**src/rtl/vga_pkg.sv**
```systemverilog
// Shared constants, state type and helpers for the VGA sync monitor.
package vga_pkg;

  // 640x480@60 timing as seen from a 100 MHz system clock (4 clk per pixel).
  localparam int H_TOTAL_CLK = 3200;
  localparam int H_SYNC_CLK  = 384;
  localparam int V_TOTAL     = 525;
  localparam int V_SYNC      = 2;

  // Width of every measurement counter.
  localparam int CNT_W = 16;

  // Monitor state: no usable hsync, measuring frames, timing confirmed.
  typedef enum logic [1:0] {
    UNSYNC  = 2'd0,
    MEASURE = 2'd1,
    LOCKED  = 2'd2
  } mon_state_e;

  // True when value lies within nominal +/- tol.
  function automatic logic in_tol(input int value, input int nominal, input int tol);
    int diff;
    diff = value - nominal;
    return (diff <= tol) && (diff >= -tol);
  endfunction

endpackage

```
**src/rtl/sync_edge.sv**
```systemverilog
// sync_edge: brings one raw sync pin into the clk domain, normalises it to
// active-high and produces registered level, rise and fall strobes.
// A pin change shows up on level_o/rise_o/fall_o three clk edges later.
module sync_edge #(
  parameter bit ACTIVE_LOW = 1'b1
) (
  input  logic clk,
  input  logic rst_n,
  input  logic pin_i,
  output logic level_o,
  output logic rise_o,
  output logic fall_o
);

  logic meta_q;
  logic sync_q;
  logic level_q;
  logic rise_q;
  logic fall_q;
  logic level_d;

  // Active-high version of the synchronised pin.
  assign level_d = sync_q ^ ACTIVE_LOW;

  // Two-flop synchronizer followed by the edge-detect register.
  always_ff @(posedge clk or negedge rst_n) begin
    if (!rst_n) begin
      // NOTE: the synchronizer resets to the idle pin level, so leaving reset
      // with an inactive pin cannot produce a false edge.
      meta_q  <= ACTIVE_LOW;
      sync_q  <= ACTIVE_LOW;
      level_q <= 1'b0;
      rise_q  <= 1'b0;
      fall_q  <= 1'b0;
    end else begin
      // NOTE: non-blocking assignments keep meta_q -> sync_q a genuine
      // two-stage chain; blocking ones would collapse it into a single flop.
      meta_q  <= pin_i;
      sync_q  <= meta_q;
      level_q <= level_d;
      rise_q  <= level_d & ~level_q;
      fall_q  <= ~level_d & level_q;
    end
  end

  assign level_o = level_q;
  assign rise_o  = rise_q;
  assign fall_o  = fall_q;

endmodule

```
**src/rtl/vga_sync_monitor.sv**
```systemverilog
// vga_sync_monitor: measures line period, hsync width, lines per frame and
// vsync width of an incoming VGA sync pair, checks each frame against the
// nominal timing, and reports lock, per-frame errors and loss of hsync.
module vga_sync_monitor #(
  parameter int H_TOTAL_CLK     = vga_pkg::H_TOTAL_CLK,
  parameter int H_SYNC_CLK      = vga_pkg::H_SYNC_CLK,
  parameter int V_TOTAL         = vga_pkg::V_TOTAL,
  parameter int V_SYNC          = vga_pkg::V_SYNC,
  parameter int H_TOL           = 4,
  parameter bit SYNC_ACTIVE_LOW = 1'b1,
  parameter int LOCK_FRAMES     = 2,
  parameter int CNT_W           = vga_pkg::CNT_W
) (
  input  logic             clk,
  input  logic             reset,
  input  logic             hsync,
  input  logic             vsync,
  output logic [CNT_W-1:0] h_period,
  output logic [CNT_W-1:0] h_pulse,
  output logic [CNT_W-1:0] v_lines,
  output logic [CNT_W-1:0] v_pulse,
  output logic             frame_done,
  output logic             locked,
  output logic             err,
  output logic [CNT_W-1:0] frame_count
);

  import vga_pkg::*;

  localparam logic [CNT_W-1:0] CNT_MAX    = '1;
  localparam logic [CNT_W-1:0] ONE        = CNT_W'(1);
  localparam logic [CNT_W-1:0] TMO_CNT    = CNT_W'(2 * H_TOTAL_CLK);
  localparam logic [CNT_W-1:0] LOCK_CNT   = CNT_W'(LOCK_FRAMES);
  localparam logic [CNT_W-1:0] V_TOT_CNT  = CNT_W'(V_TOTAL);
  localparam logic [CNT_W-1:0] V_SYNC_CNT = CNT_W'(V_SYNC);

  // Conditioned sync strobes.
  logic hs_lvl, hs_rise, hs_fall;
  logic vs_lvl, vs_rise, vs_fall;

  // Horizontal measurement.
  logic [CNT_W-1:0] hcnt_q, hcnt_d;
  logic [CNT_W-1:0] hw_q, hw_d;
  logic [CNT_W-1:0] h_period_q, h_period_d;
  logic [CNT_W-1:0] h_pulse_q, h_pulse_d;
  logic             h_valid_q, h_valid_d;

  // Line / frame measurement.
  logic [CNT_W-1:0] lcnt_q, lcnt_d;
  logic [CNT_W-1:0] vw_q, vw_d;
  logic [CNT_W-1:0] v_lines_q, v_lines_d;
  logic [CNT_W-1:0] v_pulse_q, v_pulse_d;
  logic             v_valid_q, v_valid_d;
  logic [CNT_W-1:0] frame_count_q, frame_count_d;

  // Checking and reporting.
  logic [CNT_W-1:0] good_cnt_q, good_cnt_d;
  logic             tmo_fired_q, tmo_fired_d;
  logic             err_q, err_d;
  logic             frame_done_q, frame_done_d;
  logic             timeout;
  logic             frame_ok;
  logic             check_fail;

  mon_state_e state_q, state_d;

  sync_edge #(
    .ACTIVE_LOW (SYNC_ACTIVE_LOW)
  ) u_hs_edge (
    .clk     (clk),
    .rst_n   (reset),
    .pin_i   (hsync),
    .level_o (hs_lvl),
    .rise_o  (hs_rise),
    .fall_o  (hs_fall)
  );

  sync_edge #(
    .ACTIVE_LOW (SYNC_ACTIVE_LOW)
  ) u_vs_edge (
    .clk     (clk),
    .rst_n   (reset),
    .pin_i   (vsync),
    .level_o (vs_lvl),
    .rise_o  (vs_rise),
    .fall_o  (vs_fall)
  );

  // Measurement counters, latches, frame check and timeout (next-state logic).
  always_comb begin
    // NOTE: every _d signal takes its hold value first; any path that skips an
    // assignment would otherwise infer a latch.
    hcnt_d        = (hcnt_q == CNT_MAX) ? hcnt_q : hcnt_q + ONE;
    hw_d          = hw_q;
    h_period_d    = h_period_q;
    h_pulse_d     = h_pulse_q;
    h_valid_d     = h_valid_q;
    lcnt_d        = lcnt_q;
    vw_d          = vw_q;
    v_lines_d     = v_lines_q;
    v_pulse_d     = v_pulse_q;
    v_valid_d     = v_valid_q;
    frame_count_d = frame_count_q;
    good_cnt_d    = good_cnt_q;
    tmo_fired_d   = tmo_fired_q;
    frame_ok      = 1'b1;
    check_fail    = 1'b0;

    // A lost hsync is reported once, then stays quiet until hsync returns.
    timeout = (hcnt_q >= TMO_CNT) && !tmo_fired_q && !hs_rise;

    // Line period: time between consecutive hsync rises.
    if (hs_rise) begin
      if (h_valid_q) begin
        h_period_d = (hcnt_q == CNT_MAX) ? CNT_MAX : hcnt_q + ONE;
      end
      hcnt_d      = '0;
      h_valid_d   = 1'b1;
      tmo_fired_d = 1'b0;
      if (lcnt_q != CNT_MAX) begin
        lcnt_d = lcnt_q + ONE;
      end
    end

    // hsync width: clk cycles with hs high, captured on the falling edge.
    if (hs_fall) begin
      h_pulse_d = hw_q;
      hw_d      = '0;
    end else if (hs_lvl && (hw_q != CNT_MAX)) begin
      hw_d = hw_q + ONE;
    end

    // vsync width: lines started while vs is high, captured on the falling edge.
    if (vs_fall) begin
      v_pulse_d = vw_q;
      vw_d      = '0;
    end else if (vs_lvl && hs_rise && (vw_q != CNT_MAX)) begin
      vw_d = vw_q + ONE;
    end

    // Frame end: latch line count and judge the frame just completed.
    if (vs_rise) begin
      if (v_valid_q) begin
        v_lines_d = lcnt_q;
        frame_ok  = in_tol(int'(h_period_d), H_TOTAL_CLK, H_TOL) &&
                    in_tol(int'(h_pulse_d), H_SYNC_CLK, H_TOL) &&
                    (v_lines_d == V_TOT_CNT) && (v_pulse_d == V_SYNC_CNT) &&
                    (h_period_d != CNT_MAX) && (h_pulse_d != CNT_MAX) &&
                    (v_lines_d != CNT_MAX) && (v_pulse_d != CNT_MAX);
        check_fail = !frame_ok;
        if (check_fail) begin
          good_cnt_d = '0;
        end else if (good_cnt_q != LOCK_CNT) begin
          good_cnt_d = good_cnt_q + ONE;
        end
      end
      // An hsync rise in the same clk is the first line of the new frame.
      lcnt_d        = hs_rise ? ONE : '0;
      v_valid_d     = 1'b1;
      frame_count_d = frame_count_q + ONE;
    end

    if (timeout) begin
      good_cnt_d  = '0;
      h_valid_d   = 1'b0;
      v_valid_d   = 1'b0;
      tmo_fired_d = 1'b1;
    end

    err_d        = check_fail || timeout;
    frame_done_d = vs_rise;
  end

  // Measurement and reporting registers.
  always_ff @(posedge clk or negedge reset) begin
    if (!reset) begin
      hcnt_q        <= '0;
      hw_q          <= '0;
      h_period_q    <= '0;
      h_pulse_q     <= '0;
      h_valid_q     <= 1'b0;
      lcnt_q        <= '0;
      vw_q          <= '0;
      v_lines_q     <= '0;
      v_pulse_q     <= '0;
      v_valid_q     <= 1'b0;
      frame_count_q <= '0;
      good_cnt_q    <= '0;
      tmo_fired_q   <= 1'b0;
      err_q         <= 1'b0;
      frame_done_q  <= 1'b0;
    end else begin
      hcnt_q        <= hcnt_d;
      hw_q          <= hw_d;
      h_period_q    <= h_period_d;
      h_pulse_q     <= h_pulse_d;
      h_valid_q     <= h_valid_d;
      lcnt_q        <= lcnt_d;
      vw_q          <= vw_d;
      v_lines_q     <= v_lines_d;
      v_pulse_q     <= v_pulse_d;
      v_valid_q     <= v_valid_d;
      frame_count_q <= frame_count_d;
      good_cnt_q    <= good_cnt_d;
      tmo_fired_q   <= tmo_fired_d;
      err_q         <= err_d;
      frame_done_q  <= frame_done_d;
    end
  end

  // Monitor state transitions.
  always_comb begin
    state_d = state_q;
    case (state_q)
      UNSYNC:  if (vs_rise && h_valid_q) state_d = MEASURE;
      MEASURE: if (good_cnt_d == LOCK_CNT) state_d = LOCKED;
      LOCKED:  if (check_fail) state_d = MEASURE;
      default: state_d = UNSYNC;
    endcase
    if (timeout) begin
      state_d = UNSYNC;
    end
  end

  // Monitor state register.
  always_ff @(posedge clk or negedge reset) begin
    if (!reset) begin
      state_q <= UNSYNC;
    end else begin
      state_q <= state_d;
    end
  end

  assign h_period    = h_period_q;
  assign h_pulse     = h_pulse_q;
  assign v_lines     = v_lines_q;
  assign v_pulse     = v_pulse_q;
  assign frame_done  = frame_done_q;
  assign locked      = (good_cnt_q == LOCK_CNT);
  assign err         = err_q;
  assign frame_count = frame_count_q;

endmodule

```
**config.mk**
```make
export PLATFORM = asap7
export DESIGN_NAME = vga_sync_monitor
export DESIGN_NICKNAME = d
export VERILOG_FILES = /design/src/rtl/vga_pkg.sv /design/src/rtl/sync_edge.sv /design/src/rtl/vga_sync_monitor.sv
export SDC_FILE = /design/constraint.sdc
export NUM_CORES = 1
export LEC_CHECK = 0
export ABC_AREA = 1
export BUFFER_PORTS_ARGS = -buffer_cell BUFx4_ASAP7_75t_R
export CAP_MARGIN = 20
export CORE_MARGIN = 0.75
export CORE_UTILIZATION = 65
export CORNER = BC
export DETAILED_ROUTE_END_ITERATION = 10
export PLACE_DENSITY_LB_ADDON = 0.12
export SYNTH_ARGS = -nofsm -noshare
export SYNTH_HDL_FRONTEND = slang
export SYNTH_SLANG_ARGS = --single-unit
export TNS_END_PERCENT = 30
```
**constraint.sdc**
```tcl
# times in ps, capacitances in fF
create_clock -name clk -period 740 [get_ports clk]
set_clock_uncertainty 20 [all_clocks]
set_input_delay 74 -clock clk [delete_from_list [all_inputs] [get_ports clk]]
set_output_delay 74 -clock clk [all_outputs]
set_load 0.5 [all_outputs]
```
**asap7_excerpts/config.mk**
```make
# Excerpt of asap7/config.mk
# A value set with ?= is a default, which the design's own settings replace.
export DONT_USE_CELLS          = *x1p*_ASAP7* *xp*_ASAP7*
export DONT_USE_CELLS          += SDF* ICG*
export PLACE_DENSITY ?= 0.60
export MIN_ROUTING_LAYER       ?= M2
export MIN_CLK_ROUTING_LAYER   ?= M4
export MAX_ROUTING_LAYER       ?= M7
```
**asap7_excerpts/tech.lef**
```lef
# Excerpt of asap7/lef/asap7_tech_1x_201209.lef
LAYER M1
  TYPE ROUTING ;
  DIRECTION VERTICAL ;
  PITCH 0.036 ;
  WIDTH 0.018 ;
END M1
LAYER M2
  TYPE ROUTING ;
  DIRECTION HORIZONTAL ;
  WIDTH 0.018 ;
  PITCH 0.045 0.036 ;
END M2
LAYER M3
  TYPE ROUTING ;
  DIRECTION VERTICAL ;
  PITCH 0.036 ;
  WIDTH 0.018 ;
END M3
LAYER M4
  TYPE ROUTING ;
  DIRECTION HORIZONTAL ;
  PITCH 0.048 ;
  WIDTH 0.024 ;
END M4
LAYER M5
  TYPE ROUTING ;
  DIRECTION VERTICAL ;
  PITCH 0.048 ;
  WIDTH 0.024 ;
END M5
LAYER M6
  TYPE ROUTING ;
  DIRECTION HORIZONTAL ;
  PITCH 0.064 ;
  WIDTH 0.032 ;
END M6
LAYER M7
  TYPE ROUTING ;
  DIRECTION VERTICAL ;
  PITCH 0.064 ;
  WIDTH 0.032 ;
  TYPE ROUTING ;
  DIRECTION VERTICAL ;
END M7
# Excerpt of asap7/lef/asap7sc7p5t_28_R_1x_220121a.lef
SITE asap7sc7p5t
  CLASS CORE ;
  SIZE 0.054 BY 0.270 ;
END asap7sc7p5t
```
**asap7_excerpts/setRC.tcl**
```tcl
# Excerpt of asap7/setRC.tcl
# kohm/um and fF/um, for estimates until the routed wires are extracted.
set_layer_rc -layer M2 -resistance 4.62311E-02 -capacitance 1.84542E-01
set_layer_rc -layer M3 -resistance 3.63251E-02 -capacitance 1.53955E-01
set_layer_rc -layer M4 -resistance 2.03083E-02 -capacitance 1.89434E-01
set_layer_rc -layer M5 -resistance 1.93005E-02 -capacitance 1.71593E-01
set_layer_rc -layer M6 -resistance 1.18619E-02 -capacitance 1.76146E-01
set_layer_rc -layer M7 -resistance 1.25311E-02 -capacitance 1.47030E-01
set_wire_rc -signal -resistance 3.23151E-02 -capacitance 1.73323E-01
set_wire_rc -clock -resistance 5.13971E-02 -capacitance 1.44549E-01
```
**asap7_excerpts/cells.lib**
```liberty
/* Excerpt of the cell library that the flow read, with its values unchanged. Cells: for some kinds
   of gate, the type with the most instances after synthesis. It also covers part of the worst setup
   path after synthesis. Delay tables are given for some arcs of that path, cut to the rows and
   columns near its slews and loads. The other tables are samples, cut to their first index points.
   Units and nominal conditions, the same in each file, are given once. Other cells, attributes and
   tables are omitted. */
/* asap7/lib/NLDM/asap7sc7p5t_INVBUF_RVT_FF_nldm_220122.lib.gz */
library (asap7sc7p5t_INVBUF_RVT_FF_nldm_211120) {
  delay_model : table_lookup;
  capacitive_load_unit (1,ff);
  leakage_power_unit : "1pW";
  time_unit : "1ps";
  voltage_unit : "1V";
  input_threshold_pct_fall : 50;
  input_threshold_pct_rise : 50;
  nom_temperature : 0;
  nom_voltage : 0.77;
  output_threshold_pct_fall : 50;
  output_threshold_pct_rise : 50;
  slew_lower_threshold_pct_fall : 10;
  slew_lower_threshold_pct_rise : 10;
  slew_upper_threshold_pct_fall : 90;
  slew_upper_threshold_pct_rise : 90;
  operating_conditions (PVT_0P77V_0C) {
    process : 1;
    temperature : 0;
    voltage : 0.77;
  }
  lu_table_template (delay_template_7x7_x1) {
    variable_1 : input_net_transition;
    variable_2 : total_output_net_capacitance;
  }
  cell (BUFx4f_ASAP7_75t_R) {
    area : 0.11664;
    pin (Y) {
      direction : output;
      function : "A";
      timing () {
        related_pin : "A";
        timing_sense : positive_unate;
        timing_type : combinational;
        cell_fall (delay_template_7x7_x1) {
          index_1 ("20, 40");
          index_2 ("5.76, 11.52");
          values ( \
            "19.7144, 23.497", \
            "24.4244, 28.3201" \
          );
        }
      }
    }
    pin (A) {
      direction : input;
      capacitance : 1.08995;
    }
  }
  cell (INVx1_ASAP7_75t_R) {
    area : 0.04374;
    leakage_power () {
      value : 32.6162;
    }
    pin (Y) {
      direction : output;
      function : "!A";
      timing () {
        related_pin : "A";
        timing_sense : negative_unate;
        timing_type : combinational;
        cell_rise (delay_template_7x7_x1) {
          index_1 ("10, 20, 40");
          index_2 ("0.72, 1.44");
          values ( \
            "6.61307, 8.77241", \
            "8.68634, 11.5546", \
            "11.5826, 15.3862" \
          );
        }
      }
    }
    pin (A) {
      direction : input;
      capacitance : 0.683716;
    }
  }
}
/* asap7/lib/NLDM/asap7sc7p5t_OA_RVT_FF_nldm_211120.lib.gz */
library (asap7sc7p5t_OA_RVT_FF_nldm_211120) {
  lu_table_template (delay_template_7x7_x1) {
    variable_1 : input_net_transition;
    variable_2 : total_output_net_capacitance;
  }
  cell (OAI21x1_ASAP7_75t_R) {
    area : 0.11664;
    pin (Y) {
      direction : output;
      function : "(!A1 * !A2) + (!B)";
      timing () {
        related_pin : "A1";
        timing_sense : negative_unate;
        timing_type : combinational;
        cell_rise (delay_template_7x7_x1) {
          index_1 ("10, 20");
          index_2 ("1.44, 2.88");
          values ( \
            "11.0154, 14.7337", \
            "13.9745, 17.9575" \
          );
        }
      }
    }
    pin (A1) {
      direction : input;
      capacitance : 1.23921;
    }
    pin (A2) {
      direction : input;
      capacitance : 1.07892;
    }
    pin (B) {
      direction : input;
      capacitance : 1.37889;
    }
  }
}
/* asap7/lib/NLDM/asap7sc7p5t_SIMPLE_RVT_FF_nldm_211120.lib.gz */
library (asap7sc7p5t_SIMPLE_RVT_FF_nldm_250407) {
  lu_table_template (delay_template_7x7) {
    variable_1 : input_net_transition;
    variable_2 : total_output_net_capacitance;
  }
  power_lut_template (power_template_7x7) {
    variable_1 : input_transition_time;
    variable_2 : total_output_net_capacitance;
  }
  cell (NAND2x2_ASAP7_75t_R) {
    area : 0.1458;
    pin (Y) {
      direction : output;
      function : "(!A) + (!B)";
      timing () {
        related_pin : "A";
        timing_sense : negative_unate;
        timing_type : combinational;
        cell_rise (delay_template_7x7) {
          index_1 ("20, 40, 80");
          index_2 ("2.88, 5.76, 11.52");
          values ( \
            "14.6549, 18.7669, 26.515", \
            "19.5022, 24.8643, 33.517", \
            "26.5498, 33.5988, 44.9362" \
          );
        }
      }
    }
    pin (A) {
      direction : input;
      capacitance : 2.09909;
    }
    pin (B) {
      direction : input;
      capacitance : 2.22176;
    }
  }
  cell (NOR2x1_ASAP7_75t_R) {
    area : 0.08748;
    cell_leakage_power : 45.8729;
    leakage_power () {
      value : 45.8729;
    }
    pin (Y) {
      direction : output;
      function : "(!A * !B)";
      timing () {
        related_pin : "A";
        timing_sense : negative_unate;
        timing_type : combinational;
        cell_rise (delay_template_7x7) {
          index_1 ("10, 20, 40");
          index_2 ("0.72, 1.44, 2.88");
          values ( \
            "8.09743, 10.0696, 13.8263", \
            "9.68593, 12.0373, 16.2116", \
            "11.8207, 14.7139, 19.708" \
          );
        }
      }
      internal_power () {
        related_pin : "B";
        rise_power (power_template_7x7) {
          index_1 ("5, 10");
          index_2 ("0.72, 1.44");
          values ( \
            "0.582777, 0.596245", \
            "0.567803, 0.578972" \
          );
        }
      }
    }
    pin (A) {
      direction : input;
      capacitance : 1.08944;
    }
    pin (B) {
      direction : input;
      capacitance : 1.10419;
    }
  }
  cell (NOR2x2_ASAP7_75t_R) {
    area : 0.1458;
    pin (Y) {
      direction : output;
      function : "(!A * !B)";
      timing () {
        related_pin : "B";
        timing_sense : negative_unate;
        timing_type : combinational;
        cell_fall (delay_template_7x7) {
          index_1 ("40, 80, 160");
          index_2 ("1.44, 2.88, 5.76");
          values ( \
            "11.2469, 14.6501, 20.1329", \
            "14.3224, 18.793, 26.023", \
            "18.4472, 24.3319, 33.7411" \
          );
        }
      }
    }
    pin (A) {
      direction : input;
      capacitance : 2.10831;
    }
    pin (B) {
      direction : input;
      capacitance : 2.22658;
    }
  }
}
/* asap7/lib/NLDM/asap7sc7p5t_SEQ_RVT_FF_nldm_220123.lib */
library (asap7sc7p5t_SEQ_RVT_FF_nldm_220123) {
  lu_table_template (delay_template_7x7) {
    variable_1 : input_net_transition;
    variable_2 : total_output_net_capacitance;
  }
  power_lut_template (passive_power_template_7x1) {
    variable_1 : input_transition_time;
  }
  cell (DFFASRHQNx1_ASAP7_75t_R) {
    area : 0.37908;
    leakage_power () {
      value : 190.671;
    }
    pin (QN) {
      direction : output;
      function : "IQN";
      timing () {
        related_pin : "CLK";
        timing_sense : non_unate;
        timing_type : rising_edge;
        cell_rise (delay_template_7x7) {
          index_1 ("5, 10");
          index_2 ("2.88, 5.76, 11.52");
          values ( \
            "46.3054, 55.9834, 72.4464", \
            "47.8334, 57.5094, 74.0094" \
          );
        }
      }
    }
    pin (CLK) {
      direction : input;
      capacitance : 0.503152;
      internal_power () {
        when : "(!D * !RESETN * !SETN * !QN)";
        rise_power (passive_power_template_7x1) {
          index_1 ("5, 10");
          values ( \
            "0.3345, 0.32966" \
          );
        }
      }
    }
    pin (D) {
      direction : input;
      capacitance : 0.623429;
    }
    pin (RESETN) {
      direction : input;
      capacitance : 0.802909;
    }
    pin (SETN) {
      direction : input;
      capacitance : 1.16446;
    }
    ff (IQN,IQNN) {
      clear : "!SETN";
      clocked_on : "CLK";
      next_state : "!D";
      preset : "!RESETN";
    }
  }
}
```
== Use of the excerpt's cells after synthesis ==
{| class="wikitable"
|+ Instances and area
! cell type !! count !! area of all instances (um2)
|-
| INVx1 || 223 || 9.754
|-
| DFFASRHQNx1 || 175 || 66.339
|-
| NOR2x1 || 144 || 12.597
|-
| OAI21x1 || 53 || 6.182
|-
| NAND2x2 || 2 || 0.292
|-
| NOR2x2 || 2 || 0.292
|-
| BUFx4f || 2 || 0.233
|-
| other types (27) || 471 || 49.528
|-
| all cells || 1072 || 145.217
|}

== Slew, load and delay along the worst setup path after synthesis ==
No wires, ideal clock.

* Path kind: reg2reg
* Launch clock arrival: 0.0 ps

{| class="wikitable"
|+ Arc by arc
! cell type !! pins !! edge in and out !! input transition (ps) !! output load (fF) !! cell delay (ps) !! output arrival (ps)
|-
| DFFASRHQNx1 || CLK->QN || rise->rise || 0.0 || 5.26 || 52.8 || 52.8
|-
| NOR2x2 || B->Y || rise->fall || 41.0 || 5.56 || 19.9 || 72.7
|-
| NAND2x2 || A->Y || fall->rise || 23.6 || 6.60 || 21.0 || 93.7
|-
| NOR2x2 || A->Y || rise->fall || 27.5 || 5.95 || 19.0 || 112.7
|-
| NAND2x1 || B->Y || fall->rise || 23.0 || 1.08 || 12.0 || 124.7
|-
| OAI21x1 || A2->Y || rise->fall || 13.9 || 3.37 || 13.2 || 137.9
|-
| BUFx4f || A->Y || fall->fall || 29.2 || 11.37 || 25.6 || 163.5
|-
| OAI21x1 || A1->Y || fall->rise || 17.9 || 2.46 || 16.1 || 179.7
|-
| OAI21x1 || B->Y || rise->fall || 21.9 || 1.77 || 12.9 || 192.5
|-
| INVx1 || A->Y || fall->rise || 15.8 || 1.08 || 9.1 || 201.6
|-
| NAND2x1 || A->Y || rise->fall || 11.0 || 2.18 || 9.9 || 211.5
|-
| NOR2x1 || A->Y || fall->rise || 15.1 || 1.38 || 10.9 || 222.4
|-
| OAI21x1 || B->Y || rise->fall || 12.6 || 5.74 || 18.9 || 241.3
|-
| OAI21x1 || A2->Y || fall->rise || 30.1 || 5.94 || 27.0 || 268.3
|-
| BUFx6f || A->Y || rise->rise || 42.9 || 14.16 || 25.1 || 293.4
|-
| NAND3x1 || A->Y || rise->fall || 18.4 || 1.08 || 8.7 || 302.0
|-
| NAND2x1 || B->Y || fall->rise || 12.6 || 0.62 || 8.1 || 310.1
|}

* Arrival time: 310.1 ps
* Required time: 705.0 ps
* Path slack: 394.8 ps

==> run_results.csv <==
group,metric,value,unit
routing,avgRoutedWirePerCell,1.70,µm
clock_network,cts_hold_buffers,2,
cells_and_area,fill_cells,1173,
timing,fmax,1790,MHz
run,drv_cap,0,
timing,final-max-slew-violation-count,0,
routing,m2_length,898,µm
placement,place_worst_setup_slack,192,ps
timing,setup_viol,0,
routing,first_pass_iters,3,
clock_network,cts-buffers-inserted,17,
power,p_leak,80.2,nW
synth,synth_cell_types,34,
synth,synth_area,145,µm²
setup_path,critPathCaptureType,"flop",
setup_path,start_kind,"flop",
routing,detail-route-antenna-nets,0,
routing,drcViolationCount,0,
power,p_sw,0.253,mW
clock_network,tritoncts,"done",
timing,setup_tns,0,ps
timing,finalCritPeriodShare,0.754,
routing,wl_m3,1.28,mm
setup_path,cp_cell_sequence,"NOR2x1, INVx2, AOI21x1, AOI21x1, NOR3x1, NAND2x1, NOR2x1, OAI21x1, OAI21x1, NAND2x1, OAI21x1",
power,power_frac_seq,0.376,
cells_and_area,finalNonFillerCells,1443,
floorplan,die_w,16.4,µm
synth,ys_ff_latch,175,
timing,hold_slack,5.71,ps
global_route,grt_max_degree,72,
synth,synthArstFlopShare,1.00,
timing,rsz0062_at_grt,"false",
clock_network,cts.sinks,175,
power,internal-power,0.495,mW
global_route,overflow,0,
global_route,grt_pass1_vias,8732,
timing,fin_ws,182,ps
routing,num_vias,9423,
cells_and_area,n_antenna_cell,0,
timing,worst_pin_slew,227,ps
clock_network,cts_setup_buffers,0,
floorplan,die_area,270,µm²
floorplan,start_util,0.656,
clock_network,path_clk_slew,14,ps
routing,routed_wl,2.46,mm
synth,synth_cells,1072,
clock_network,insertion_delay,64,ps
timing,hold_violations,0,
power,power_density,4470,mW/mm²
synth,avgSynthCellArea,0.135,µm²
floorplan,ioPinCount,87,
timing,relSlewSlack,0.292,
power,power.share.combinational,0.224,
setup_path,worstSetupPathType,"reg2reg",
clock_network,cts_root_buf,"BUFx4",
synth,yosys_warnings,1,
power,finalPower,0.748,mW
setup_path,cpPeakStageDelay,91,ps
setup_path,slowest_stage,"DFFASRHQNx1",
floorplan,fp.dieH,16.4,µm
placement,dpl.hpwl,1.90,mm
setup_path,cp.required,774,ps
timing,fin_crit,558,ps
run_status,status,"finished, final reports clean",
cells_and_area,nets,1325,
floorplan,rows,55,
placement,place_inst,1410,
placement,portBuffers,86,
floorplan,core-area,221,µm²
placement,place.gp.congestion,0.632,
power,switching_share,0.338,
clock_network,clockBufferDepth,2,
routing,vias_per_cell,6.53,
setup_path,cpMostUsedCell,"OAI21x1",
setup_path,cp_max_fo,22,
clock_network,htreeDepth,4,
cells_and_area,area_growth,15.4,%
power,clockPowerShare,0.400,
global_route,grt_pass1_wl,4.08,mm
setup_path,arrival,592,ps
synth,synthFlopType,"DFFASRHQNx1",
routing,dr.first_iter.drc_count,208,
synth,yosysSeqAreaShare,0.457,
power,ir_drop,0.00190,V
worst_hold_path,hold_path_class,"in2reg",
clock_network,ctsResizeCount,0,
cells_and_area,drive_gt1_frac,0.165,
global_route,track_usage,0.116,
routing,wl_m4,223,µm
[worst max-delay path, delay by kind of cell (launching register included)]
kind	cells	cell delay, ps
buffers and inverters	1	29
and+or+nand+nor	5	180
AOI/OAI and AO/OA	5	213
DFF	1	91
[registers in the layout, summed over array words and instances (netlist names), 16 cells and up]
register / cells
h_period: 16
vw_q: 16
hw_q: 16
h_pulse: 16
v_lines: 16
hcnt_q: 16
frame_count: 16
v_pulse: 16
good_cnt_q: 16
lcnt_q: 16
[metrics by stage]
step,util,instance area [µm²]
after floorplan,-,153
final,0.757,168
after global placement,0.733,162
after CTS,0.757,168
after detailed placement,0.734,162
after global routing,0.757,168
[cells in the final DEF, fill, tap and decap left out, types with 7 or more instances in the layout]
cell and count:
NAND2x1 123, NAND3x1 26, NOR3x1 21, OA21x2 23, OAI21x1 53, DFFASRHQNx1 175
AND3x1 43, NOR2x1 144, TIEHIx1 175, AOI21x1 37, AND4x1 7, XOR2x2 33
BUFx4 87, BUFx10 17, AND2x2 27, INVx1 223, AO21x1 66
[cell type report]
class                      instances  area, µm²  share of cell area
tap                              110       3.21              0.0191
inverter                         224       9.81              0.0586
multi-input combinational        634       66.0               0.394
timing repair buffer              94       9.56              0.0571
clock buffer                      20       4.01              0.0239
tie                              175       7.65              0.0457
clock inverter                    11      0.962             0.00574
sequential                       175       66.3               0.396
[Yosys cell counts (2+ instances only)]
cell type    number  area share
AOI22x1           2      0.0020
BUFx6f            2      0.0020
NOR3x1           21       0.023
DFFASRHQNx1     175        0.46
NOR2x1          144       0.087
OA21x2           23       0.016
INVx1           223       0.067
AO21x1           66       0.040
OR2x2             4      0.0024
AOI21x1          37       0.030
NAND2x1         123       0.074
OAI22x1           2      0.0020
BUFx2            32       0.016
XOR2x2           33       0.036
NOR2x2            2      0.0020
BUFx4f            2      0.0016
AOI211x1          4      0.0048
NAND2x2           2      0.0020
AND3x1           43       0.026
OAI21x1          53       0.043
AOI221x1          3      0.0042
AND4x1            7      0.0049
AND5x1            6      0.0048
AND2x2           27       0.016
XNOR2x2           2      0.0022
NAND3x1          26       0.029
[final timing paths]
path	start	end	slack (ps)	depth (start not counted)
min reg2reg	u_vs_edge.meta_q	u_vs_edge.sync_q	12	1
max	u_hs_edge.rise_o	good_cnt_q[0]	182	11
max in group asynchronous	reset	u_hs_edge.meta_q	572	2
min in group asynchronous	reset	frame_count[2]	9	1
min	hsync	u_hs_edge.meta_q	6	2
max reg2reg	u_hs_edge.rise_o	good_cnt_q[0]	182	11
[cell families after synthesis]
family                 share of synthesized area
flip-flops                                 0.457
other                                   0.000301
AND/OR/NAND/NOR                            0.272
XOR/XNOR                                  0.0387
AO/OA/AOI/OAI                              0.144
buffers and inverters                     0.0887
[metal layers]
layer / track usage / up-vias / share of wire
M1: - / 3621 / -
M2: 0.280 / 5200 / 0.37
M3: 0.246 / 527 / 0.52
M4: 0.0220 / 75 / 0.091
M6: 0 / 0 / 0
M7: 0 / - / 0
M5: 0.0232 / 0 / 0.021
[power groups by stage]
stage / Clock (mW) / Combinational [mW] / Sequential (mW)
after detailed placement: 0 / 0.167 / 0.287
after global routing: 0.312 / 0.177 / 0.283
after CTS: 0.302 / 0.168 / 0.282
after global placement: 0 / 0.165 / 0.287
after floorplan: 0 / 0.124 / 0.282
final: 0.299 / 0.168 / 0.281
Power figures use the tool's default switching activity.
